==> src/rtl/gray_codec_pipe_if.sv <==
// gray_codec_pipe_if
//   Handshake bundle for gray_codec_pipe.
//   Input side:  inStrobe, inMode, dataIn (to the block), inReady (from the block).
//   Output side: outStrobe, outMode, dataOut (from the block), outReady (to the block).
//
// Valid/ready: a word moves across a side on a rising clock edge where the
// strobe and the ready of that side are both high. While a strobe is high
// and no transfer has happened, the word it qualifies stays stable. A ready
// may depend combinationally on the opposite side's ready. It never depends
// on the strobe of its own side.
`timescale 1ns/1ps
interface gray_codec_pipe_if #(
  parameter int WIDTH = 32
);
  logic             inStrobe;
  logic             inReady;
  logic             inMode;
  logic [WIDTH-1:0] dataIn;
  logic             outStrobe;
  logic             outReady;
  logic             outMode;
  logic [WIDTH-1:0] dataOut;

  // Producer / consumer side (stimulus source and sink).
  modport master (
    output inStrobe, inMode, dataIn, outReady,
    input  inReady, outStrobe, outMode, dataOut
  );

  // Converter side.
  modport slave (
    input  inStrobe, inMode, dataIn, outReady,
    output inReady, outStrobe, outMode, dataOut
  );
endinterface

==> src/rtl/gray_codec_pipe.sv <==
// gray_codec_pipe
//   Pipelined Gray-code converter. Each word carries a mode bit:
//   0 = Gray->binary decode, 1 = binary->Gray encode. Decode is split across
//   STAGES register stages. Each stage resolves one slice of the XOR prefix
//   chain, working from the MSB down. Encode is done entirely in stage 1 and
//   is passed through by the later stages, so both modes see the same latency.
//   Stages collapse bubbles, so the block sustains one word per clock.
// Ports:
//   clk   - rising-edge clock
//   rstN  - synchronous active-low reset; clears all stage valids and data
//   bus   - gray_codec_pipe_if.slave (inStrobe/inReady/inMode/dataIn,
//           outStrobe/outReady/outMode/dataOut)
`timescale 1ns/1ps
module gray_codec_pipe #(
  parameter int WIDTH  = 32,
  parameter int STAGES = 4
) (
  input  logic             clk,
  input  logic             rstN,
  gray_codec_pipe_if.slave bus
);

  // Number of decode bits resolved per stage, rounded up.
  localparam int SLICE = (WIDTH + STAGES - 1) / STAGES;

  logic [STAGES-1:0] valid_q, valid_d;
  logic [STAGES-1:0] mode_q,  mode_d;
  logic [WIDTH-1:0]  data_q [STAGES];
  logic [WIDTH-1:0]  data_d [STAGES];

  logic [STAGES-1:0] accept;
  logic              in_ready;

  // Contents offered to each stage: the input port for stage 0, and the
  // previous register otherwise.
  logic [STAGES-1:0] src_valid;
  logic [STAGES-1:0] src_mode;
  logic [WIDTH-1:0]  src_data [STAGES];

  // Resolve the decode slice that belongs to stage k (0-based). Bits above
  // the slice are already binary, so walking downward lets each bit use the
  // resolved bit directly above it. The MSB is its own binary value.
  function automatic logic [WIDTH-1:0] resolve_slice(input logic [WIDTH-1:0] w,
                                                     input int k);
    logic [WIDTH-1:0] r;
    int hi;
    int lo;
    r  = w;
    hi = WIDTH - 1 - k * SLICE;
    lo = WIDTH - (k + 1) * SLICE;
    if (lo < 0) lo = 0;
    for (int i = WIDTH - 2; i >= 0; i--) begin
      if (i <= hi && i >= lo) r[i] = r[i+1] ^ r[i];
    end
    return r;
  endfunction

  // Stage k can take new contents when it or any stage after it is empty,
  // or when the sink is ready. This is the unrolled form of
  // "empty or next stage accepts".
  always_comb begin
    accept = '0;
    for (int k = 0; k < STAGES; k++) begin
      accept[k] = bus.outReady;
      for (int j = 0; j < STAGES; j++) begin
        if (j >= k && !valid_q[j]) accept[k] = 1'b1;
      end
    end
  end

  assign in_ready    = accept[0] && rstN;
  assign bus.inReady = in_ready;

  always_comb begin
    src_valid = '0;
    src_mode  = '0;
    for (int k = 0; k < STAGES; k++) src_data[k] = '0;
    src_valid[0] = bus.inStrobe && in_ready;
    src_mode[0]  = bus.inMode;
    src_data[0]  = bus.dataIn;
    for (int k = 1; k < STAGES; k++) begin
      src_valid[k] = valid_q[k-1];
      src_mode[k]  = mode_q[k-1];
      src_data[k]  = data_q[k-1];
    end
  end

  // An accepting stage takes its source valid. A bubble in that slot empties
  // the stage. Mode and data load only when a real word arrives.
  always_comb begin
    valid_d = valid_q;
    mode_d  = mode_q;
    data_d  = data_q;
    for (int k = 0; k < STAGES; k++) begin
      if (accept[k]) begin
        valid_d[k] = src_valid[k];
        if (src_valid[k]) begin
          mode_d[k] = src_mode[k];
          if (src_mode[k]) begin
            data_d[k] = (k == 0) ? (src_data[k] ^ (src_data[k] >> 1)) : src_data[k];
          end else begin
            data_d[k] = resolve_slice(src_data[k], k);
          end
        end
      end
    end
  end

  always_ff @(posedge clk) begin
    if (!rstN) begin
      valid_q <= '0;
      mode_q  <= '0;
      for (int k = 0; k < STAGES; k++) data_q[k] <= '0;
    end else begin
      valid_q <= valid_d;
      mode_q  <= mode_d;
      data_q  <= data_d;
    end
  end

  assign bus.outStrobe = valid_q[STAGES-1];
  assign bus.outMode   = mode_q[STAGES-1];
  assign bus.dataOut   = data_q[STAGES-1];

endmodule

==> src/flat_wrapper.sv <==
// flat-port wrapper written by rule: the top's interface ports become plain ports
module gray_codec_pipe_flat 
#(
  parameter int WIDTH  = 32,
  parameter int STAGES = 4
)
  (clk, rstN, bus_inStrobe, bus_inMode, bus_dataIn, bus_outReady, bus_inReady, bus_outStrobe, bus_outMode, bus_dataOut);
  gray_codec_pipe_if #(.WIDTH(WIDTH)) bus_i ();
  input  logic clk;
  input  logic rstN;
  input wire logic [$bits(bus_i.inStrobe)-1:0] bus_inStrobe;
  input wire logic [$bits(bus_i.inMode)-1:0] bus_inMode;
  input wire logic [$bits(bus_i.dataIn)-1:0] bus_dataIn;
  input wire logic [$bits(bus_i.outReady)-1:0] bus_outReady;
  output wire logic [$bits(bus_i.inReady)-1:0] bus_inReady;
  output wire logic [$bits(bus_i.outStrobe)-1:0] bus_outStrobe;
  output wire logic [$bits(bus_i.outMode)-1:0] bus_outMode;
  output wire logic [$bits(bus_i.dataOut)-1:0] bus_dataOut;
  assign bus_i.inStrobe = bus_inStrobe;
  assign bus_i.inMode = bus_inMode;
  assign bus_i.dataIn = bus_dataIn;
  assign bus_i.outReady = bus_outReady;
  assign bus_inReady = bus_i.inReady;
  assign bus_outStrobe = bus_i.outStrobe;
  assign bus_outMode = bus_i.outMode;
  assign bus_dataOut = bus_i.dataOut;
  gray_codec_pipe #(.WIDTH(WIDTH), .STAGES(STAGES)) u_core (.clk(clk), .rstN(rstN), .bus(bus_i));
endmodule
==> config.mk <==
export PLATFORM = ihp-sg13g2
export DESIGN_NAME = gray_codec_pipe_flat
export DESIGN_NICKNAME = d
export VERILOG_FILES = /design/src/rtl/gray_codec_pipe_if.sv /design/src/rtl/gray_codec_pipe.sv /design/src/flat_wrapper.sv
export SDC_FILE = /design/constraint.sdc
export NUM_CORES = 1
export LEC_CHECK = 0
export BUFFER_PORTS_ARGS = -buffer_cell sg13g2_buf_2
export CORE_ASPECT_RATIO = 0.6
export CORE_MARGIN = 17
export CORE_UTILIZATION = 45
export CTS_CLUSTER_DIAMETER = 60
export DETAILED_ROUTE_END_ITERATION = 7
export PLACE_DENSITY = 0.63
export SYNTH_ARGS = -nofsm -noshare
export SYNTH_HDL_FRONTEND = slang
export SYNTH_SLANG_ARGS = --single-unit
==> constraint.sdc <==
create_clock -name clk -period 1.6 [get_ports clk]
set_input_delay 0.16 -clock clk [delete_from_list [all_inputs] [get_ports clk]]
set_output_delay 0.16 -clock clk [all_outputs]
set_load 0.02 [all_outputs]
==> Word-level counts from Yosys, hierarchy flattened <==
Cells that the tools add are included.
{ "word_totals": {"out_inout_bits": 35, "word_cells": 64, "reg_bits": 136} }
{ "op_classes": {"mux": 14, "reduce_logical": 6, "bitwise": 32} }
{ "ops": {"columns": ["operator", "count"], "rows": [
  ["$mux W32", 1],
  ["$xor A32 B31 Y32", 1],
  ["$xor A1 B1 Y1", 31],
  ["$mux W24", 1],
  ["$mux W16", 1],
  ["$mux W1", 10],
  ["$mux W8", 1],
  ["$reduce_and A2 Y1", 4],
  ["$logic_and A1 B1 Y1", 2]
]} }

==> Logic depth before layout (Yosys ltp) <==
Gate-level depths: netlist (run 1).
{ "depth": {"depth_word": 9, "ltp_mapped": 9, "ltp_nobuf": 5} }

==> Least setup slack after synthesis (run 1) <==
Ideal clock, no wire load.
{ "synth_path": {"path_type": "reg2reg", "from": "reg u_core.valid_q[3]", "to": "reg u_core.mode_q[0]", "path_buffers": 4, "t_arrival_ns": 1.069, "slack_ns": 0.408, "t_required_ns": 1.477, "path_stages_with_launch": 9, "synth_period_minus_slack_ns": 1.192, "setup_time_ns": 0.123, "path_cell_list": "dfrbpq_1 -> nand3b_1 -> buf_4 -> nor3_2 -> or2_1 -> buf_8 -> buf_16 -> buf_16 -> mux2_2"} }
{ "synth_via": {"elab_chain_cells": 4} }
{ "synth_rtl": {"columns": ["element", "line_no", "source"], "rows": [
  ["start, declared", "gray_codec_pipe.sv:26", "logic [STAGES-1:0] valid_q, valid_d;"],
  ["start signal, assigned", "gray_codec_pipe.sv:115", "valid_q <= valid_d;"],
  ["$mux W1 *", "gray_codec_pipe.sv:66", "if (j >= k && !valid_q[j]) accept[k] = 1'b1;"],
  ["$logic_and A1 B1 Y1", "gray_codec_pipe.sv:71", "assign in_ready = accept[0] && rstN;"],
  ["$logic_and A1 B1 Y1", "gray_codec_pipe.sv:78", "src_valid[0] = bus.inStrobe && in_ready;"],
  ["$reduce_and A2 Y1 (no line) *", null, null],
  ["end signal, assigned", "gray_codec_pipe.sv:116", "mode_q <= mode_d;"],
  ["end, declared", "gray_codec_pipe.sv:27", "logic [STAGES-1:0] mode_q, mode_d;"]
]} }
Mark *: on every way between the ends. The rest lies on a longest branch, timed or not.
A chain may end at the register's enable or synchronous reset.

==> Worst setup path after layout (run 1) <==
{ "layout_path": {"from": "reg u_core.valid_q[2]", "to": "out bus_inReady"} }
{ "layout_via": {"elab_chain_cells": 3} }
{ "layout_rtl": {"columns": ["element", "line_no", "source"], "rows": [
  ["$mux W1 (2 in a row)", "gray_codec_pipe.sv:66", null],
  ["$logic_and A1 B1 Y1", "gray_codec_pipe.sv:71", null],
  ["end, declared", "flat_wrapper.sv:15", "output wire logic [$bits(bus_i.inReady)-1:0] bus_inReady;"]
]} }
No other way between the ends.

==> results of run 1 <==
## final cells by class
cell class	instances	area, sq um
fill	1485	11330
sequential	136	6662
multi-input combinational	530	4901
clock buffer	49	1504
timing repair buffer	150	1374
tie	136	987.0
inverter	15	81.65
clock inverter	8	43.55
## power by group through the flow
stage                     clock network (mW)  logic, mW  registers, mW
final                                   4.20      0.552           4.84
after global routing                    4.42      0.631           4.85
after CTS                               4.24      0.550           4.84
after detailed placement                   0      0.545           4.88
after global placement                     0      0.540           4.88
after floorplan                            0      0.429           4.85
## how the worst min path moves through the flow
stage / start / endpoint / slack [ns] / cells past startpoint
floorplan: u_core.data_q[124] / u_core.data_q[124] / 0.27 / 2
global placement: u_core.data_q[101] / u_core.data_q[101] / 0.28 / 2
detailed placement: u_core.data_q[107] / u_core.data_q[107] / 0.28 / 2
CTS: bus_inStrobe / u_core.valid_q[0] / 0.001 / 3
global route: bus_inStrobe / u_core.valid_q[0] / 0.007 / 3
finish: bus_inStrobe / u_core.valid_q[0] / 0.01 / 3
## logic make-up (layout without fill, tap and decap cells)
| group | count (synthesis) | count (layout) | share of synthesized area |
|---|---|---|---|
| mux | 1 | 1 | 0.001585 |
| simple gates | 301 | 301 | 0.1903 |
| xor+xnor | 75 | 75 | 0.08643 |
| buf+inv | 103 | 222 | 0.08139 |
| flops | 136 | 136 | 0.5290 |
| other cells | 1 | 136 | 0.0005762 |
| compound gates | 153 | 153 | 0.1108 |
## critical path: stages, from the launching register on
cell	delay [ns]
dfrbpq_1	0.20
nand3b_1	0.27
nor3_2	0.13
buf_1	0.16
nor2_1	0.06
buf_2	0.11
## sequential cells by signal (all words and copies together) (netlist names)
register	count
u_core.data_q	96
u_core.bus.dataOut	32
u_core.mode_q	4
u_core.valid_q	4
## timing repair
action / in CTS / in global routing
setup endpoints to repair: 0 / 0
endpoints found under the hold margin: 1 / 0
gates resized for setup: 0 / 0
setup buffers: 0 / 0
hold buffers: 1 / 0
## metal layers
layer | up-vias | GRT usage | part of all wire
Metal5 | - | 0 | 0
Metal4 | 0 | 0 | 0.0097
Metal3 | 34 | 0.1168 | 0.44
Metal2 | 2217 | 0.1742 | 0.55
Metal1 | 2979 | - | -
## cells in the final DEF, fill, tap and decap left out, types with 20 or more instances in the layout
| cell type | count |
|---|---|
| inv_1 | 23 |
| buf_8 | 41 |
| xnor2_1 | 36 |
| o21ai_1 | 48 |
| buf_2 | 76 |
| xor2_1 | 39 |
| dfrbpq_1 | 136 |
| a21oi_1 | 103 |
| buf_1 | 64 |
| nor3_1 | 20 |
| tiehi | 136 |
| nand2_1 | 193 |
| nand3_1 | 42 |
| nor2_1 | 22 |
==> results.py, run 1 <==
metrics = {
    "logic_synthesis": {
        "synth_top_cell_area_share": 0.5290,
        "synthTopCellsByArea": "dfrbpq_1 (53%), nand2_1 (11%), a21oi_1 (7.4%)",
        "yosysWarnings": 1,
        "yosysSeqAreaShare": 0.5290,
        "synth_seq_cells": 136,
        "ys_types": 27,
        "synth_area_sq_um": 12600,
        "synth.avg_cell_area_sq_um": 16.36,
        "yosysMostFrequentCell": "nand2_1",
        "yosys.area.top_type": "dfrbpq_1",
        "synth_commonest_cells": "nand2_1 (193), dfrbpq_1 (136), a21oi_1 (103)",
        "syn_inst": 770,
        "synth_flop_cell": "dfrbpq_1",
    },
    "cts": {
        "cts_tree": "built",
        "cts_htree_levels": 5,
        "root_buffer": "buf_8",
        "numClockSinks": 136,
        "insertion_delay_ns": 0.37,
        "clockBufferDepth": 3,
        "cts_made_buffers": 49,
        "clk_pin_slew_ns": 0.03,
    },
    "status": {
        "outcome": "finished with violations",
        "violations": "max-fanout violations",
    },
    "sta": {
        "timing.hold.ws_ns": 0.01487,
        "finalSetupViolCount": 0,
        "final_max_slew_viol_count": 0,
        "drv_fanout": 1,
        "timing.final.ws_setup_ns": 0.1523,
        "finalSetupTns_ns": 0,
        "fin_worst_skew_ns": 0.008248,
        "fmax_mhz": 690.7,
        "hold_violations": 0,
        "worst_slew_pin_slew_ns": 0.2833,
        "rsz0062_at_grt": "false",
        "max_slew_margin": 0.8870,
        "fin_crit_sh": 0.9048,
        "finalCriticalPeriod_ns": 1.448,
    },
    "detailed_routing": {
        "drt-total-wl_um": 20960,
        "wl_metal2_um": 11460,
        "drtIter0Drc": 214,
        "detail_route.vias_per_cell": 5.107,
        "dr.pass1.iters": 4,
        "antenna_left": 0,
        "dr_wl_metal4_um": 203,
        "avgRoutedWirePerCell_um": 20.47,
        "dr_wl_metal3_um": 9291,
        "num_vias": 5230,
        "drc": 0,
    },
    "final_layout": {
        "final_cell_area_sq_um": 15550,
        "utilization": 0.5785,
        "area_growth_pct": 23.48,
        "fin_nets": 1055,
        "fin_cells": 1024,
        "drive_gt1_frac": 0.1367,
        "diodes": 0,
    },
    "global_routing": {
        "grt_start_max_net_pins": 17,
        "antenna_found_initial": 0,
        "grt.total_usage": 0.07118,
        "grt_pass1_vias": 5696,
        "grt_first_pass_wirelength_um": 34740,
        "grt_overflow": 0,
    },
    "worst_setup_path": {
        "rrSetupSlack_ns": 0.16,
        "crit_required_ns": 1.44,
        "cp-endpoint": "bus_inReady",
        "cp_data_arrival_time_ns": 1.29,
        "end_kind": "primary output",
        "reg2regPathDepth": 7,
        "critPathKind": "reg2out",
        "r2r_start": "u_core.valid_q[2]",
        "startpoint": "u_core.valid_q[2]",
        "path_max_fanout": 6,
        "rr_endpoint": "u_core.data_q[105]",
        "worst_setup_path_start_kind": "flip-flop",
    },
    "power_and_ir_drop": {
        "power.switching_mw": 1.613,
        "p_leak_nw": 791.0,
        "p_comb_frac": 0.058,
        "powerDensity_nw_per_um2": 616.7,
        "p_int_mw": 7.978,
        "p_seq_frac": 0.505,
        "power_mw": 9.592,
        "peakVddDrop_uv": 21930,
        "power.share.clock": 0.438,
        "switching_share": 0.1681,
    },
    "worst_hold_path": {
        "hold_class": "in2reg",
    },
    "floorplan": {
        "start_util": 0.4685,
        "tap_cells": 0,
        "fp.dieW_um": 250.0,
        "coreArea_sq_um": 26880,
        "ios": 72,
        "die_h_um": 163.6,
        "dieArea_sq_um": 40900,
        "num_rows": 33,
    },
    "placement": {
        "preCtsSetupSlack_ns": 0.1573,
        "place.gp.congestion": 0.4831,
        "place.port_buffers": 71,
        "place_area_sq_um": 13990,
        "place_inst": 966,
        "hpwl_um": 16050,
    },
    "job": {
        "drv_cap": 0,
    },
}
Power figures use the tool's default switching activity.
==> run 2: changes to the inputs <==
- ABC_AREA: not set -> 1
==> results.py, run 2 <==
metrics = {
    "final_layout": {
        "largest_reg_flops": 96,
        "fin_nets": 994,
        "area_growth_pct": 26.16,
        "final_common_cell": "a21oi_1",
        "drive_gt1_frac": 0.1391,
        "seq_area_sq_um": 6662,
        "nFillCells": 1345,
        "diodes": 0,
        "final_cell_mix": "a21oi_1 (167), dfrbpq_1 (136), tiehi (136)",
        "multi_input_area_sq_um": 4015,
        "top_register": "u_core.data_q",
        "utilization": 0.5894,
    },
    "placement": {
        "place.port_buffers": 71,
        "hpwl_um": 16010,
        "place.gp.congestion": 0.4864,
    },
    "global_routing": {
        "grt_overflow": 0,
        "grt_use_metal2": 0.1849,
        "grt_pass1_vias": 5419,
        "grt_use_metal3": 0.1141,
        "grt_start_max_net_pins": 17,
        "top_usage_layer": "Metal2",
        "use_metal4": 0,
        "grt.total_usage": 0.07299,
        "grt_first_pass_wirelength_um": 33710,
        "antenna_found_initial": 0,
    },
    "floorplan": {
        "die_h_um": 159.3,
        "num_rows": 32,
        "tap_cells": 0,
        "dieArea_sq_um": 38670,
        "fp.dieW_um": 242.8,
        "ios": 72,
        "coreArea_sq_um": 25200,
        "start_util": 0.4672,
    },
    "cts": {
        "cts_tree": "built",
        "clockBufferDepth": 3,
        "clk_pin_slew_ns": 0.02,
        "insertion_delay_ns": 0.37,
        "cts_htree_levels": 5,
        "root_buffer": "buf_8",
        "cts_made_buffers": 49,
        "cts_resized": 0,
        "numClockSinks": 136,
    },
    "logic_synthesis": {
        "synth_top_cell_area_share": 0.5660,
        "synth_commonest_cells": "a21oi_1 (167), dfrbpq_1 (136), o21ai_1 (97)",
        "synth_comb_area_leader": "compound AO/OA/AOI/OAI gates",
        "synth_area_sq_um": 11770,
        "yosys.area.top_type": "dfrbpq_1",
        "synthTopCellsByArea": "dfrbpq_1 (57%), a21oi_1 (13%), o21ai_1 (7.5%)",
        "yosysSeqAreaShare": 0.5660,
        "ys_types": 21,
        "synth_mux_area_frac": 0,
        "yosysWarnings": 1,
        "synth.avg_cell_area_sq_um": 16.67,
        "synth_flop_cell": "dfrbpq_1",
        "yosysMostFrequentCell": "a21oi_1",
        "synthSimpleGateAreaFrac": 0.05626,
        "syn_inst": 706,
        "synth_compound_area_frac": 0.2133,
        "synth_xor_xnor_area_share": 0.07152,
        "synth_seq_cells": 136,
    },
    "sta": {
        "finalSetupTns_ns": 0,
        "finalSetupViolCount": 0,
        "fmax_mhz": 721.4,
        "finalCriticalPeriod_ns": 1.386,
        "final_max_slew_viol_count": 0,
        "worst_slew_pin_slew_ns": 0.2396,
        "fin_crit_sh": 0.8664,
        "drv_fanout": 1,
        "fin_worst_skew_ns": 0.01075,
        "max_slew_margin": 0.9044,
        "hold_violations": 0,
        "rsz0062_at_grt": "false",
    },
    "detailed_routing": {
        "wl_metal2_um": 11520,
        "drt-total-wl_um": 20520,
        "drc": 0,
        "num_vias": 5074,
        "dr_wl_metal3_um": 8768,
        "antenna_left": 0,
        "dr_wl_metal4_um": 231,
        "dr.pass1.iters": 4,
        "detail_route.vias_per_cell": 5.269,
        "avgRoutedWirePerCell_um": 21.31,
        "drtIter0Drc": 212,
    },
    "worst_setup_path": {
        "end_kind": "flip-flop",
        "cp_data_arrival_time_ns": 1.63,
        "critPathKind": "reg2reg",
        "worst_setup_path_start_kind": "flip-flop",
        "critical_path.most_common_cell": "a21oi_1",
        "path_max_fanout": 8,
        "crit_family": "simple AND/OR/NAND/NOR gates",
        "crit_chain": "nand3_1, nor2_1, a21oi_1, nand2_2, inv_4, buf_1, buf_2, a21oi_1, a21oi_1",
        "slowest_stage": "dfrbpq_1",
        "slowest_delay_ns": 0.19,
        "crit_required_ns": 1.84,
        "critPathBufInv": 3,
    },
    "status": {
        "outcome": "finished with violations",
        "violations": "max-fanout violations",
    },
    "power_and_ir_drop": {
        "p_leak_nw": 734.5,
        "powerDensity_nw_per_um2": 662.4,
        "peakVddDrop_uv": 7638,
    },
    "job": {
        "drv_cap": 0,
    },
    "worst_hold_path": {
        "hold_class": "in2reg",
    },
}
==> run 2: cell count changes in the layout (fill, tap and decap cells not counted), sizes merged, moves of 10 or more <==
cell / delta
inv: +60
nor2: -14
nor3: -21
a21oi: +65
nand3: -25
xnor2: -10
o21ai: +49
nand2: -140
==> run 2: repair_timing <==
item | 4_1_cts | 5_1_grt
hold buffers | 3 | 0
setup buffers | 0 | 0
hold endpoints to repair | 3 | 0
==> run 2: worst min-delay path, cell delays in order <==
cell and delay [ns]:
buf_2 0.10, o21ai_1 0.05, a21oi_1 0.03
==> run 2: layout make-up <==
type / count / share of cell area
Multi-Input combinational cell: 415 / 0.2704
Clock buffer: 49 / 0.1013
Timing Repair Buffer: 144 / 0.08247
Sequential cell: 136 / 0.4486
Tie cell: 136 / 0.06646
Clock inverter: 8 / 0.002932
Inverter: 75 / 0.02786
==> run 2: power breakdown <==
group / switching [mW] / total (mW) / internal (mW)
sequential: 0.0851 / 4.94 / 4.86
combinational: 0.414 / 0.675 / 0.261
clock: 1.25 / 4.22 / 2.97
total: 1.75 / 9.84 / 8.09
==> run 2: routing by layer <==
metal   vias to the layer above  part of all wire
Metal5                        -                 0
Metal4                        0             0.011
Metal3                       42              0.43
Metal2                     2222              0.56
Metal1                     2810                 -
==> run 2: final timing paths <==
check	from	endpoint	slack [ns]	cells past startpoint
max	u_core.valid_q[3]	u_core.data_q[118]	0.21	9
min	rstN	u_core.data_q[77]	0.02	3
min reg2reg	u_core.bus.dataOut[12]	u_core.bus.dataOut[12]	0.29	2
max reg2reg	u_core.valid_q[3]	u_core.data_q[118]	0.21	9
==> run 2: cell families after synthesis <==
group,after synthesis
AO/OA/AOI/OAI,273
buffers and inverters,154
flip-flops,136
AND/OR/NAND/NOR,84
XOR/XNOR,58
other,1
==> run 2: metrics by stage <==
stage / cell area (sq um) / std cells / setup WS (ns) / hold slack (ns) / power, mW
final: 14850 / 963 / 0.2138 / 0.01842 / 9.838
after global routing: 14850 / 963 / 0.03437 / 0.01092 / 10.17
after CTS: 14850 / 963 / 0.1776 / 0.001314 / 9.880
after detailed placement: 13250 / 903 / 0.1316 / 0.2813 / 5.643
after global placement: 13250 / 903 / 0.2376 / 0.2757 / 5.619
after floorplan: 12750 / 841 / 0.4323 / 0.2545 / 5.448
==> run 3: changes to the inputs <==
- clock period: 1.6 -> 1.4 ns (I/O delays scaled with it)
==> results.py, run 3 (synthesis gave the netlist of run 2 again) <==
metrics = {
    "placement": {
        "place.gp.congestion": 0.4831,
        "place.port_buffers": 71,
        "place_area_sq_um": 13290,
        "hpwl_um": 16370,
        "place_inst": 905,
    },
    "power_and_ir_drop": {
        "p_leak_nw": 730.1,
        "peakVddDrop_uv": 10810,
        "powerDensity_nw_per_um2": 753.1,
    },
    "worst_setup_path": {
        "slowest_delay_ns": 0.19,
        "end_kind": "flip-flop",
        "crit_chain": "nand3_1, nor2_1, a21oi_1, nand2_2, inv_4, buf_1, buf_1, a21oi_1",
        "reg2regPathDepth": 8,
        "critPathKind": "reg2reg",
        "critPathBufInv": 3,
        "worst_setup_path_start_kind": "flip-flop",
        "cp_data_arrival_time_ns": 1.51,
        "crit_family": "simple AND/OR/NAND/NOR gates",
        "crit_required_ns": 1.63,
        "cp_num_cells": 8,
        "slowest_stage": "dfrbpq_1",
        "path_max_fanout": 8,
    },
    "global_routing": {
        "grt_pass1_vias": 5497,
        "grt_start_max_net_pins": 17,
        "grt.total_usage": 0.07383,
        "antenna_found_initial": 0,
        "grt_first_pass_wirelength_um": 34190,
        "grt_overflow": 0,
    },
    "floorplan": {
        "die_h_um": 159.3,
        "dieArea_sq_um": 38670,
        "ios": 72,
        "num_rows": 32,
        "fp.dieW_um": 242.8,
        "tap_cells": 0,
        "coreArea_sq_um": 25200,
        "start_util": 0.4672,
    },
    "cts": {
        "root_buffer": "buf_8",
        "clk_pin_slew_ns": 0.02,
        "cts_resized": 0,
        "cts_made_buffers": 49,
        "cts_htree_levels": 5,
        "numClockSinks": 136,
        "clockBufferDepth": 3,
        "cts_tree": "built",
        "insertion_delay_ns": 0.36,
    },
    "final_layout": {
        "largest_reg_flops": 96,
        "final_cell_area_sq_um": 14900,
        "diodes": 0,
        "fin_nets": 998,
        "top_register": "u_core.data_q",
        "drive_gt1_frac": 0.1396,
        "fin_cells": 967,
        "area_growth_pct": 26.59,
        "final_cell_mix": "a21oi_1 (167), dfrbpq_1 (136), tiehi (136)",
        "nFillCells": 1365,
        "final_common_cell": "a21oi_1",
    },
    "detailed_routing": {
        "drc": 0,
        "dr_wl_metal3_um": 8706,
        "drtIter0Drc": 215,
        "num_vias": 5133,
        "wl_metal2_um": 11690,
        "dr.pass1.iters": 4,
        "antenna_left": 0,
        "drt-total-wl_um": 20760,
        "highest_layer": "Metal4",
        "avgRoutedWirePerCell_um": 21.47,
        "dr_wl_metal4_um": 365,
        "detail_route.vias_per_cell": 5.308,
    },
    "worst_hold_path": {
        "hold_path_depth": 3,
        "hold_class": "in2reg",
    },
    "sta": {
        "hold_violations": 0,
        "drv_fanout": 1,
        "fmax_mhz": 780.7,
        "finalSetupTns_ns": 0,
        "finalCriticalPeriod_ns": 1.281,
        "final_max_slew_viol_count": 0,
        "max_slew_margin": 0.8764,
        "worst_slew_pin_slew_ns": 0.3099,
        "fin_crit_sh": 0.9149,
        "rsz0062_at_grt": "false",
        "fin_worst_skew_ns": 0.006688,
        "finalSetupViolCount": 0,
    },
    "status": {
        "outcome": "finished with violations",
        "violations": "max-fanout violations",
    },
    "job": {
        "drv_cap": 0,
    },
}
==> run 3: worst min-delay path: stages <==
cell and delay (ns):
buf_2 0.06, xor2_1 0.08, a21oi_1 0.06
==> run 3: metrics by stage <==
stage               utilization  setup slack (ns)  total power, mW  hold slack, ns
global route             0.5914          0.004175            11.59        0.006386
global placement         0.5274            0.1486            6.425          0.2751
CTS                      0.5908           0.09954            11.26        0.004559
finish                   0.5914            0.1191            11.22         0.02073
floorplan                     -            0.2323            6.226          0.2345
detailed placement       0.5274           0.07826            6.456          0.2797
==> run 3: timing repair <==
item,CTS,global route
hold endpoints to repair,5,0
hold buffers,3,0
setup endpoints to repair,0,2
setup buffers,0,2
==> run 3: power by group <==
group	switching, mW	internal, mW
Combinational	0.481	0.305
Clock	1.39	3.40
Sequential	0.0963	5.55
Total	1.97	9.25
==> run 3: routing by layer <==
layer,track usage,vias up
Metal1,-,2807
Metal2,0.1906,2247
Metal3,0.1113,79
Metal4,0.001562,0
Metal5,0,-
==> run 3: cell type report <==
type / instances / area, sq um / share of cell area
clock inverter: 8 / 43.55 / 0.002922
timing repair buffer: 148 / 1276 / 0.08560
multi-input combinational: 415 / 4015 / 0.2695
clock buffer: 49 / 1504 / 0.1009
tie: 136 / 987.0 / 0.06624
inverter: 75 / 413.7 / 0.02776
sequential: 136 / 6662 / 0.4471
==> run 3: final timing paths <==
kind	from	slack, ns	to
min	bus_dataIn[17]	0.02	u_core.data_q[113]
max	u_core.valid_q[3]	0.12	u_core.data_q[101]
max reg2reg	u_core.valid_q[3]	0.12	u_core.data_q[101]
min reg2reg	u_core.bus.dataOut[12]	0.29	u_core.bus.dataOut[12]
